$ cat src/rtl/seq_rshifter.sv
// Sequential right shifter: one bit per cycle, logical or arithmetic fill,
// with a valid/ready handshake on both operand and result sides.
module seq_rshifter #(
   parameter  int DATA_W = 8,
   localparam int CNT_W  = $clog2(DATA_W)
) (
   input  logic              clk,
   input  logic              rst_n,
   input  logic              in_valid,
   output logic              in_ready,
   input  logic [DATA_W-1:0] ina,
   input  logic [CNT_W-1:0]  shift,
   input  logic              arith,
   output logic              out_valid,
   input  logic              out_ready,
   output logic [DATA_W-1:0] out,
   output logic              busy
);

   typedef enum logic [1:0] {
      IDLE  = 2'd0,
      SHIFT = 2'd1,
      DONE  = 2'd2
   } state_t;

   state_t            state, state_nxt;
   logic [DATA_W-1:0] data, data_nxt;
   logic [CNT_W-1:0]  count, count_nxt;
   logic              mode, mode_nxt;
   logic              accept;

   // One-bit right step; the vacated MSB takes the sign bit only in arithmetic mode.
   function automatic logic [DATA_W-1:0] shr1(input logic [DATA_W-1:0] d,
                                              input logic              m);
      return {m & d[DATA_W-1], d[DATA_W-1:1]};
   endfunction

   always_ff @(posedge clk or negedge rst_n) begin
      if (!rst_n) begin
         state <= IDLE;
         data  <= '0;
         count <= '0;
         mode  <= 1'b0;
      end else begin
         state <= state_nxt;
         data  <= data_nxt;
         count <= count_nxt;
         mode  <= mode_nxt;
      end
   end

   // in_ready is gated by rst_n so it stays low for the whole reset window.
   assign in_ready  = (state == IDLE) && rst_n;
   assign accept    = in_valid && in_ready;
   assign out_valid = (state == DONE);
   assign busy      = (state != IDLE);
   assign out       = (state == DONE) ? data : '0;

   always_comb begin
      state_nxt = state;
      data_nxt  = data;
      count_nxt = count;
      mode_nxt  = mode;
      unique case (state)
         IDLE: begin
            if (accept) begin
               data_nxt  = ina;
               count_nxt = shift;
               mode_nxt  = arith;
               state_nxt = (shift == '0) ? DONE : SHIFT;
            end
         end
         SHIFT: begin
            data_nxt  = shr1(data, mode);
            count_nxt = count - CNT_W'(1);
            if (count == CNT_W'(1)) state_nxt = DONE;
         end
         DONE: begin
            if (out_ready) state_nxt = IDLE;
         end
         default: state_nxt = IDLE;
      endcase
   end

endmodule
$ cat config.mk
export PLATFORM = asap7
export DESIGN_NAME = seq_rshifter
export DESIGN_NICKNAME = d
export VERILOG_FILES = /design/src/rtl/seq_rshifter.sv
export SDC_FILE = /design/constraint.sdc
export NUM_CORES = 1
export LEC_CHECK = 0
export BUFFER_PORTS_ARGS = -buffer_cell BUFx2_ASAP7_75t_R
export CAP_MARGIN = 20
export CORE_MARGIN = 2.5
export CORE_UTILIZATION = 35
export CORNER = TC
export CTS_CLUSTER_SIZE = 24
export DETAILED_ROUTE_END_ITERATION = 6
export PLACE_DENSITY = 0.58
export SETUP_SLACK_MARGIN = 50.0
export SYNTH_ARGS = -nofsm -noshare
export SYNTH_HDL_FRONTEND = slang
export SYNTH_SLANG_ARGS = --single-unit
$ cat constraint.sdc
# times in ps, capacitances in fF
create_clock -name clk -period 240 [get_ports clk]
set_input_delay 12 -clock clk [delete_from_list [all_inputs] [get_ports clk]]
set_output_delay 12 -clock clk [all_outputs]
set_load 2 [all_outputs]
==> flow_summary.yaml, run 1 <==
run_status:
  outcome: "completed"
floorplanning:
  fp.coreArea_um2: 33.68
  die_w_um: 11.02
  die_h_um: 11.02
  die_area_um2: 121.4
  rows: 21
  start_util_pct: 37.62
  io_pins: 27
global_routing:
  grt.overflow.total: 0
  grt_usage_pct: 3.051
  first_global_vias: 1037
  grt_max_degree: 16
  grt_pass1_wl_um: 486
setup_path:
  endpoint: "out[6]"
  reg2regPathDepth: 5
  crit_path_end_kind: "output pin"
  crit_path_start_kind: "flip-flop"
  crit_type: "reg -> out"
  startpoint: "state[1]"
  crit_required_ps: 228
  crit_path_max_fanout: 8
  worstReg2RegStart: "state[0]"
  reg2reg_slack_ps: 28
  r2r_end: "data[5]"
  arrival_ps: 208
sta:
  finClkSkew_ps: 2.995
  setup_ws_ps: 20.30
  finalSetupViolations: 0
  worst_pin_slew_ps: 52.82
  fin_setup_tns_ps: 0
  relSlewSlack_pct: 83.49
  period_share_pct: 91.54
  finalHoldViolations: 0
  rsz0062_at_grt: "yes"
  timing.fmax_mhz: 4552
  fin_crit_ps: 219.7
  finalMaxSlewViolations: 0
yosys:
  ys_ff_latch: 14
  synth-compound-area-share_pct: 26.47
  synth_area_um2: 12.67
  synthDistinctLibCells: 22
  synthAdderAreaFrac_pct: 0
  synth_comb_area_leader: "compound AO/OA/AOI/OAI gates"
  synth_xor_area_share_pct: 0
  synthCells: 95
  synth.avg_cell_area_um2: 0.1334
  yosysWarnings: 1
  synth-simple-area-share_pct: 20.60
  seq_area_frac_synth_pct: 41.89
cts:
  cts_buffer_depth: 2
  cts_tree: "done"
  ctsRootBufferMaster: "BUFx2"
  cts_sinks: 14
  clk-insertion-delay-late_ps: 42
  htree_levels: 1
  numCtsBuffers: 3
  cts.clk_slew.worst_paths_ps: 25
detailed_routing:
  wl_per_cell_um: 1.628
  dr.pass1.iters: 3
  antenna_left: 0
  vias_per_cell: 5.590
  drc: 0
  wl_um: 306
  vias: 1051
  drt_iter0_markers: 14
final_layout:
  final_nets: 164
  layout-drive-gt1-share_pct: 41.10
  multi_input_area_um2: 6.138
  seqCellArea_um2: 5.307
  fillers: 193
  synthToLayoutAreaGrowth_pct: 42.69
  finalCoreUtilization_pct: 53.68
  n_antenna_cell: 0
place:
  place_ws_ps: 21.25
  dp_hpwl_um: 244.7
  gp_congestion: 0.4754
  port_buffers: 26
job:
  maxCapViolations: 0
power:
  leakage_nw: 13.53
  ir_drop_mv: 6.136
  power_density_nw_per_um2: 25580
worst_hold_path:
  hp-class: "in -> async"
[synth_stat cells]
cell	number	area (um^2)
BUFx6f	2	0.2916
INVx3	1	0.07290
OAI21x1	2	0.2333
TIEHIx1	1	0.04374
BUFx4f	1	0.1166
AO21x1	6	0.5249
OR3x1	10	0.8748
AO22x1	2	0.2624
INVx2	1	0.05832
AND2x2	1	0.08748
AND3x1	3	0.2624
BUFx3	2	0.1750
AOI21x1	9	1.050
NOR2x1	9	0.7873
INVx1	13	0.5686
NAND2x1	4	0.3499
AO32x1	2	0.2333
NAND2x2	1	0.1458
OA211x2	9	1.050
BUFx2	1	0.07290
AND4x1	1	0.1021
DFFASRHQNx1	14	5.307
[worst max-delay path, cell delays in order (launching register included)]
cell,delay [ps]
DFFASRHQNx1,73
INVx4,19
NAND2x2,32
NOR2x1,17
BUFx3,22
[per-stage QoR]
stage | hold WS, ps | area (um^2) | instances | power [W]
2_1_floorplan | -9.163 | 13.43 | 108 | 0.0003465
3_3_place_gp | 36.41 | 16.26 | 176 | 0.0003784
3_5_place_dp | 36.32 | 16.26 | 176 | 0.0003804
4_1_cts | 1.079 | 17.93 | 188 | 0.0004587
5_1_grt | 1.218 | 18.08 | 188 | 0.0004820
6_report | 1.499 | 18.08 | 188 | 0.0004625
[cells by family after synthesis]
group,Yosys count
buffers and inverters,21
and+or+nand+nor,29
AOI/OAI and AO/OA,30
DFF,14
other,1
[worst min-delay path by stage]
stage | start | endpoint | slack, ps | depth (start not counted)
2_1_floorplan | rst_n | count[0] | -9 | 0
3_3_place_gp | rst_n | data[0] | 36 | 2
3_5_place_dp | rst_n | data[5] | 36 | 2
4_1_cts | rst_n | data[2] | 1 | 3
5_1_grt | rst_n | data[5] | 1 | 3
6_report | rst_n | data[5] | 1 | 3
[final cells by class]
class | count | area share, %
clock buffers | 3 | 1.210
inverters | 15 | 4.113
multi-input cells | 59 | 33.95
flip-flops and latches | 14 | 29.35
well taps | 42 | 6.774
tie cells | 14 | 3.387
repair buffers | 41 | 21.21
[per-layer routing]
metal	wire length, um	track usage [%]	up-vias
M6	0	0	0
M7	0	0	-
M1	-	-	411
M5	14	1.133	0
M3	146	6.038	70
M4	40	2.025	18
M2	104	5.737	552
[timing repair]
item	CTS	global route
setup endpoints to repair	23	24
gates resized for setup	19	5
setup buffers	4	0
hold endpoints to repair	17	0
pin swaps	14	16
gates cloned	1	0
hold buffers	4	0
[power by group]
| group | internal, W | switching [W] |
|---|---|---|
| Combinational | 0.000144 | 0.000129 |
| Sequential | 0.000119 | 0.0000362 |
| Clock | 0.0000130 | 0.0000210 |
| Total | 0.000276 | 0.000186 |
[placed cells by master, fill, tap and decap left out, drive strengths merged]
cell,count
BUF,44
INV,15
DFFASRHQN,14
TIEHI,14
OR3,10
AOI21,9
OA211,9
NOR2,9
AO21,6
NAND2,5
AND3,3
AO32,2
OAI21,2
AO22,2
AND2,1
AND4,1
[state kept, by name, indices dropped and copies added, names as in the netlist]
register	cells
state	2
count	3
data	8
mode	1
Note: power is estimated with default switching activity, not from simulation.
==> run 2, diff against run 1 <==
- ABC_AREA: not set -> 1
- CAP_MARGIN: 20 -> not set
- PLACE_DENSITY: 0.58 -> 0.57
==> flow_summary.yaml, run 2 <==
floorplanning:
  io_pins: 27
  start_util_pct: 36.94
  die_w_um: 11.49
  die_h_um: 11.49
  fp.coreArea_um2: 39.91
  die_area_um2: 132.0
  rows: 23
yosys:
  seq_area_frac_synth_pct: 36.00
  async_reset_ff_share_pct: 100.0
  synth_most_common_cell: "NAND2x1"
  synthTopCellsByArea: "DFFASRHQNx1 36%, OAI21x1 12%, NAND2x1 11%"
  synth.largest_area_cell: "DFFASRHQNx1"
  synth.avg_cell_area_um2: 0.1304
  synthTopCellsByCount: "19 x NAND2x1, 16 x INVx1, 15 x OAI21x1, 14 x DFFASRHQNx1, 10 x NOR2x1"
  synthDistinctLibCells: 22
  synthCells: 113
  yosysTopAreaCellShare_pct: 36.00
  synth_area_um2: 14.74
  synth_flop_cell: "DFFASRHQNx1"
  yosysWarnings: 1
  ys_ff_latch: 14
cts:
  cts_buffer_depth: 2
  numCtsBuffers: 3
  ctsRootBufferMaster: "BUFx2"
  clk-insertion-delay-late_ps: 43
  htree_levels: 1
  cts_sinks: 14
  cts.clk_slew.worst_paths_ps: 28
  cts_tree: "done"
setup_path:
  crit_required_ps: 266
  arrival_ps: 242
  crit_path_end_kind: "flip-flop"
  crit_path_start_kind: "flip-flop"
  crit_path_max_fanout: 6
  crit_type: "reg -> reg"
sta:
  fin_setup_tns_ps: 0
  finalMaxSlewViolations: 0
  finClkSkew_ps: 2.940
  worst_pin_slew_ps: 56.74
  timing.fmax_mhz: 4632
  period_share_pct: 89.95
  relSlewSlack_pct: 82.27
  finalSetupViolations: 0
  finalHoldViolations: 0
  fin_crit_ps: 215.9
  hold_slack_ps: 2.046
  rsz0062_at_grt: "yes"
global_routing:
  grt.m3_usage_pct: 6.815
  grt_max_degree: 15
  use_m2_pct: 6.784
  grtUsagem4_pct: 1.435
  first_global_vias: 1159
  grt_usage_pct: 3.330
  top_usage_layer: "M3"
  grt_pass1_wl_um: 575
  grt.overflow.total: 0
detailed_routing:
  antenna_left: 0
  dr.pass1.iters: 2
  vias: 1114
  drc: 0
  vias_per_cell: 4.951
  drt_iter0_markers: 7
  wl_um: 355
  wl_per_cell_um: 1.578
final_layout:
  finalCoreUtilization_pct: 53.38
  most-common-layout-cells: "33 x BUFx2, 19 x BUFx3, 16 x INVx1"
  layout-drive-gt1-share_pct: 44.13
  reg_top3: "data: 8 flops, count: 3 flops, state: 2 flops"
  n_antenna_cell: 0
  fillers: 218
  largest_register: "data"
  mostFrequentLayoutCell: "BUFx2"
  synthToLayoutAreaGrowth_pct: 44.51
  final_nets: 196
  largest_register_ffs: 8
power:
  leakage_nw: 15.41
  power_density_nw_per_um2: 28920
  ir_drop_mv: 6.609
place:
  dp_hpwl_um: 267
  port_buffers: 26
  gp_congestion: 0.4958
run_status:
  outcome: "completed"
worst_hold_path:
  hp-class: "in -> reg"
job:
  maxCapViolations: 0
[run 2: metrics by stage]
step | instance area (um^2) | power (W) | std cells | worst slack [ps]
after global placement | 18.43 | 0.0004900 | 199 | 12.66
after detailed placement | 18.43 | 0.0004946 | 199 | 10.72
after floorplan | 15.31 | 0.0004529 | 126 | 23.84
final | 21.30 | 0.0006160 | 225 | 24.13
after CTS | 20.91 | 0.0006013 | 224 | 23.36
after global routing | 21.30 | 0.0006422 | 225 | 16.59
[run 2: logic make-up after synthesis]
| kind of cell | share of synthesized area [%] |
|---|---|
| AND/OR/NAND/NOR | 28.59 |
| other | 0.2967 |
| buffers and inverters | 11.77 |
| AO/OA/AOI/OAI | 21.17 |
| XOR/XNOR | 2.176 |
| flip-flops | 36.00 |
[run 2: what timing repair did]
item / CTS / global route
hold buffers: 12 / 0
setup endpoints to repair: 25 / 25
cloned: 3 / 0
endpoints found under the hold margin: 23 / 0
pin swaps: 2 / 2
setup buffers: 6 / 1
gates resized for setup: 13 / 8
[run 2: critical path, cell delays in order (launching register included)]
cell,delay [ps]
DFFASRHQNx1,65
BUFx3,24
AND2x4,19
OAI21x1,16
NAND2x2,22
BUFx6f,27
NAND2x1,13
OAI21x1,9
[run 2: cell type report]
type,instances,area (um^2),share of cell area (%)
Inverter,18,0.9185,4.312
Tie cell,14,0.6124,2.875
Tap cell,46,1.341,6.297
Multi-Input combinational cell,76,8.325,39.08
Clock buffer,4,0.3937,1.848
Timing Repair Buffer,53,4.403,20.67
Sequential cell,14,5.307,24.91
[run 2: routing by layer]
metal	part of all wire [%]	wire length, um
M2	39	139
M3	49	174
M4	7.0	25
M5	4.5	16
M6	0	0
M7	0	0
[run 2: power by group]
part	switching, W	internal (W)	total (W)
sequential	0.0000243	0.000120	0.000144
combinational	0.000239	0.000182	0.000421
clock	0.0000239	0.0000268	0.0000507
total	0.000288	0.000328	0.000616
[run 2: path summary, 6_finish.rpt]
check	from	endpoint	slack [ps]	cells past startpoint
max in group asynchronous	rst_n	count[0]	209	4
worst max-delay path	state[0]	count[1]	24	7
min in group asynchronous	rst_n	data[0]	11	4
worst min-delay path	ina[0]	data[0]	2	4
worst max register to register	state[0]	count[1]	24	7
worst min register to register	mode	mode	70	2
==> run 3, diff against run 2 <==
- ABC_CLOCK_PERIOD_IN_PS: not set -> 240
- SETUP_SLACK_MARGIN: 50.0 -> not set
- TNS_END_PERCENT: not set -> 1
==> flow_summary.yaml, run 3 (synthesis results as in run 2) <==
floorplanning:
  io_pins: 27
  start_util_pct: 36.94
  fp.coreArea_um2: 39.91
  die_area_um2: 132.0
  die_w_um: 11.49
  die_h_um: 11.49
  rows: 23
cts:
  cts.clk_slew.worst_paths_ps: 26
  cts_sinks: 14
  cts_buffer_depth: 2
  htree_levels: 1
  ctsResizeCount: 0
  cts_tree: "done"
  clk-insertion-delay-late_ps: 42
  numCtsBuffers: 3
  ctsRootBufferMaster: "BUFx2"
setup_path:
  cp_cell_sequence: "BUFx3, INVx8, NOR2x2, NOR2x1, AO21x1, OAI21x1"
  worstSetupPathDepth: 6
  crit_path_start_kind: "flip-flop"
  crit_path_end_kind: "flip-flop"
  worstReg2RegStart: "state[1]"
  r2r_end: "count[0]"
  crit_type: "reg -> reg"
  endpoint: "count[0]"
  slowest_stage: "DFFASRHQNx1"
  reg2regPathDepth: 6
  crit_required_ps: 264
  arrival_ps: 253
  crit_path_max_fanout: 16
  cp_num_buf_inv: 2
  reg2reg_slack_ps: 11
  startpoint: "state[1]"
  max_stage_delay_ps: 69
  crit_family: "flip-flops"
final_layout:
  layout-drive-gt1-share_pct: 33.13
  instances_no_fill: 209
  final_nets: 181
  largest_register: "data"
  reg_top3: "data: 8 flops, count: 3 flops, state: 2 flops"
  n_antenna_cell: 0
  fillers: 238
  largest_register_ffs: 8
  most-common-layout-cells: "37 x BUFx2, 19 x NAND2x1, 16 x INVx1"
  synthToLayoutAreaGrowth_pct: 29.48
  mostFrequentLayoutCell: "BUFx2"
  seqCellArea_um2: 5.307
  multi_input_area_um2: 7.655
sta:
  rsz0062_at_grt: "no"
  setup_ws_ps: 10.53
  relSlewSlack_pct: 77.01
  period_share_pct: 95.61
  fin_setup_tns_ps: 0
  fin_crit_ps: 229.5
  worst_pin_slew_ps: 73.56
  timing.fmax_mhz: 4358
  finalHoldViolations: 0
  hold_slack_ps: 1.963
  finClkSkew_ps: 3.098
  finalMaxSlewViolations: 0
  finalSetupViolations: 0
detailed_routing:
  top_layer_used: "M5"
  wl_um: 327
  drt_iter0_markers: 23
  vias_per_cell: 5.249
  wl_per_cell_um: 1.565
  m2_length_um: 123
  dr_wl_m3_um: 159
  antenna_left: 0
  drc: 0
  wl_m4_um: 20
  vias: 1097
  dr.pass1.iters: 2
worst_hold_path:
  hp-class: "in -> reg"
place:
  place_inst: 198
  place_ws_ps: 7.324
  port_buffers: 26
  dp_hpwl_um: 259
  gp_congestion: 0.4764
power:
  power_density_nw_per_um2: 27160
  p_total_w: 0.0005184
  ir_drop_mv: 5.476
  leakage_nw: 12.47
global_routing:
  grt.overflow.total: 0
  grt_pass1_wl_um: 518
  grt_max_degree: 23
  grt_usage_pct: 3.067
  first_global_vias: 1116
job:
  maxCapViolations: 0
run_status:
  outcome: "completed"
-- run 3: worst min-delay path, stage by stage --
cell and delay (ps):
BUFx2 16, NOR2x1 9, AO21x1 15, OAI21x1 9
-- run 3: cell type report --
type,instances,share of cell area (%)
timing repair buffer,39,15.89
clock buffer,3,1.146
tie,14,3.209
inverter,18,4.813
tap,46,7.028
multi-input combinational,75,40.11
sequential,14,27.81
-- run 3: per-layer routing --
metal,up-vias,GRT usage (%)
M3,39,5.818
M7,-,0
M1,440,-
M5,0,1.800
M2,600,5.977
M6,0,0
M4,18,1.465
-- run 3: what timing repair did --
| item | in CTS | in global routing |
|---|---|---|
| hold endpoints to repair | 18 | 1 |
| hold buffers | 7 | 1 |
| setup buffers | 0 | 0 |
-- run 3: power breakdown --
group          internal, W  switching (W)
sequential        0.000120      0.0000250
combinational     0.000138       0.000201
clock            0.0000130      0.0000217
-- run 3: how the worst min path moves through the flow --
stage	start	endpoint	slack, ps	depth (start not counted)
after floorplan	rst_n	count[0]	-9	0
after global placement	rst_n	data[0]	36	2
after detailed placement	rst_n	data[0]	36	2
after CTS	ina[1]	data[1]	2	4
after global routing	ina[2]	data[2]	0.06	4
final	ina[1]	data[1]	2	4
-- run 3: per-stage QoR --
stage	util, %	area, um^2
3_5_place_dp	45.82	18.28
2_1_floorplan	-	15.31
6_report	47.83	19.09
5_1_grt	47.83	19.09
4_1_cts	47.64	19.01
3_3_place_gp	45.82	18.28
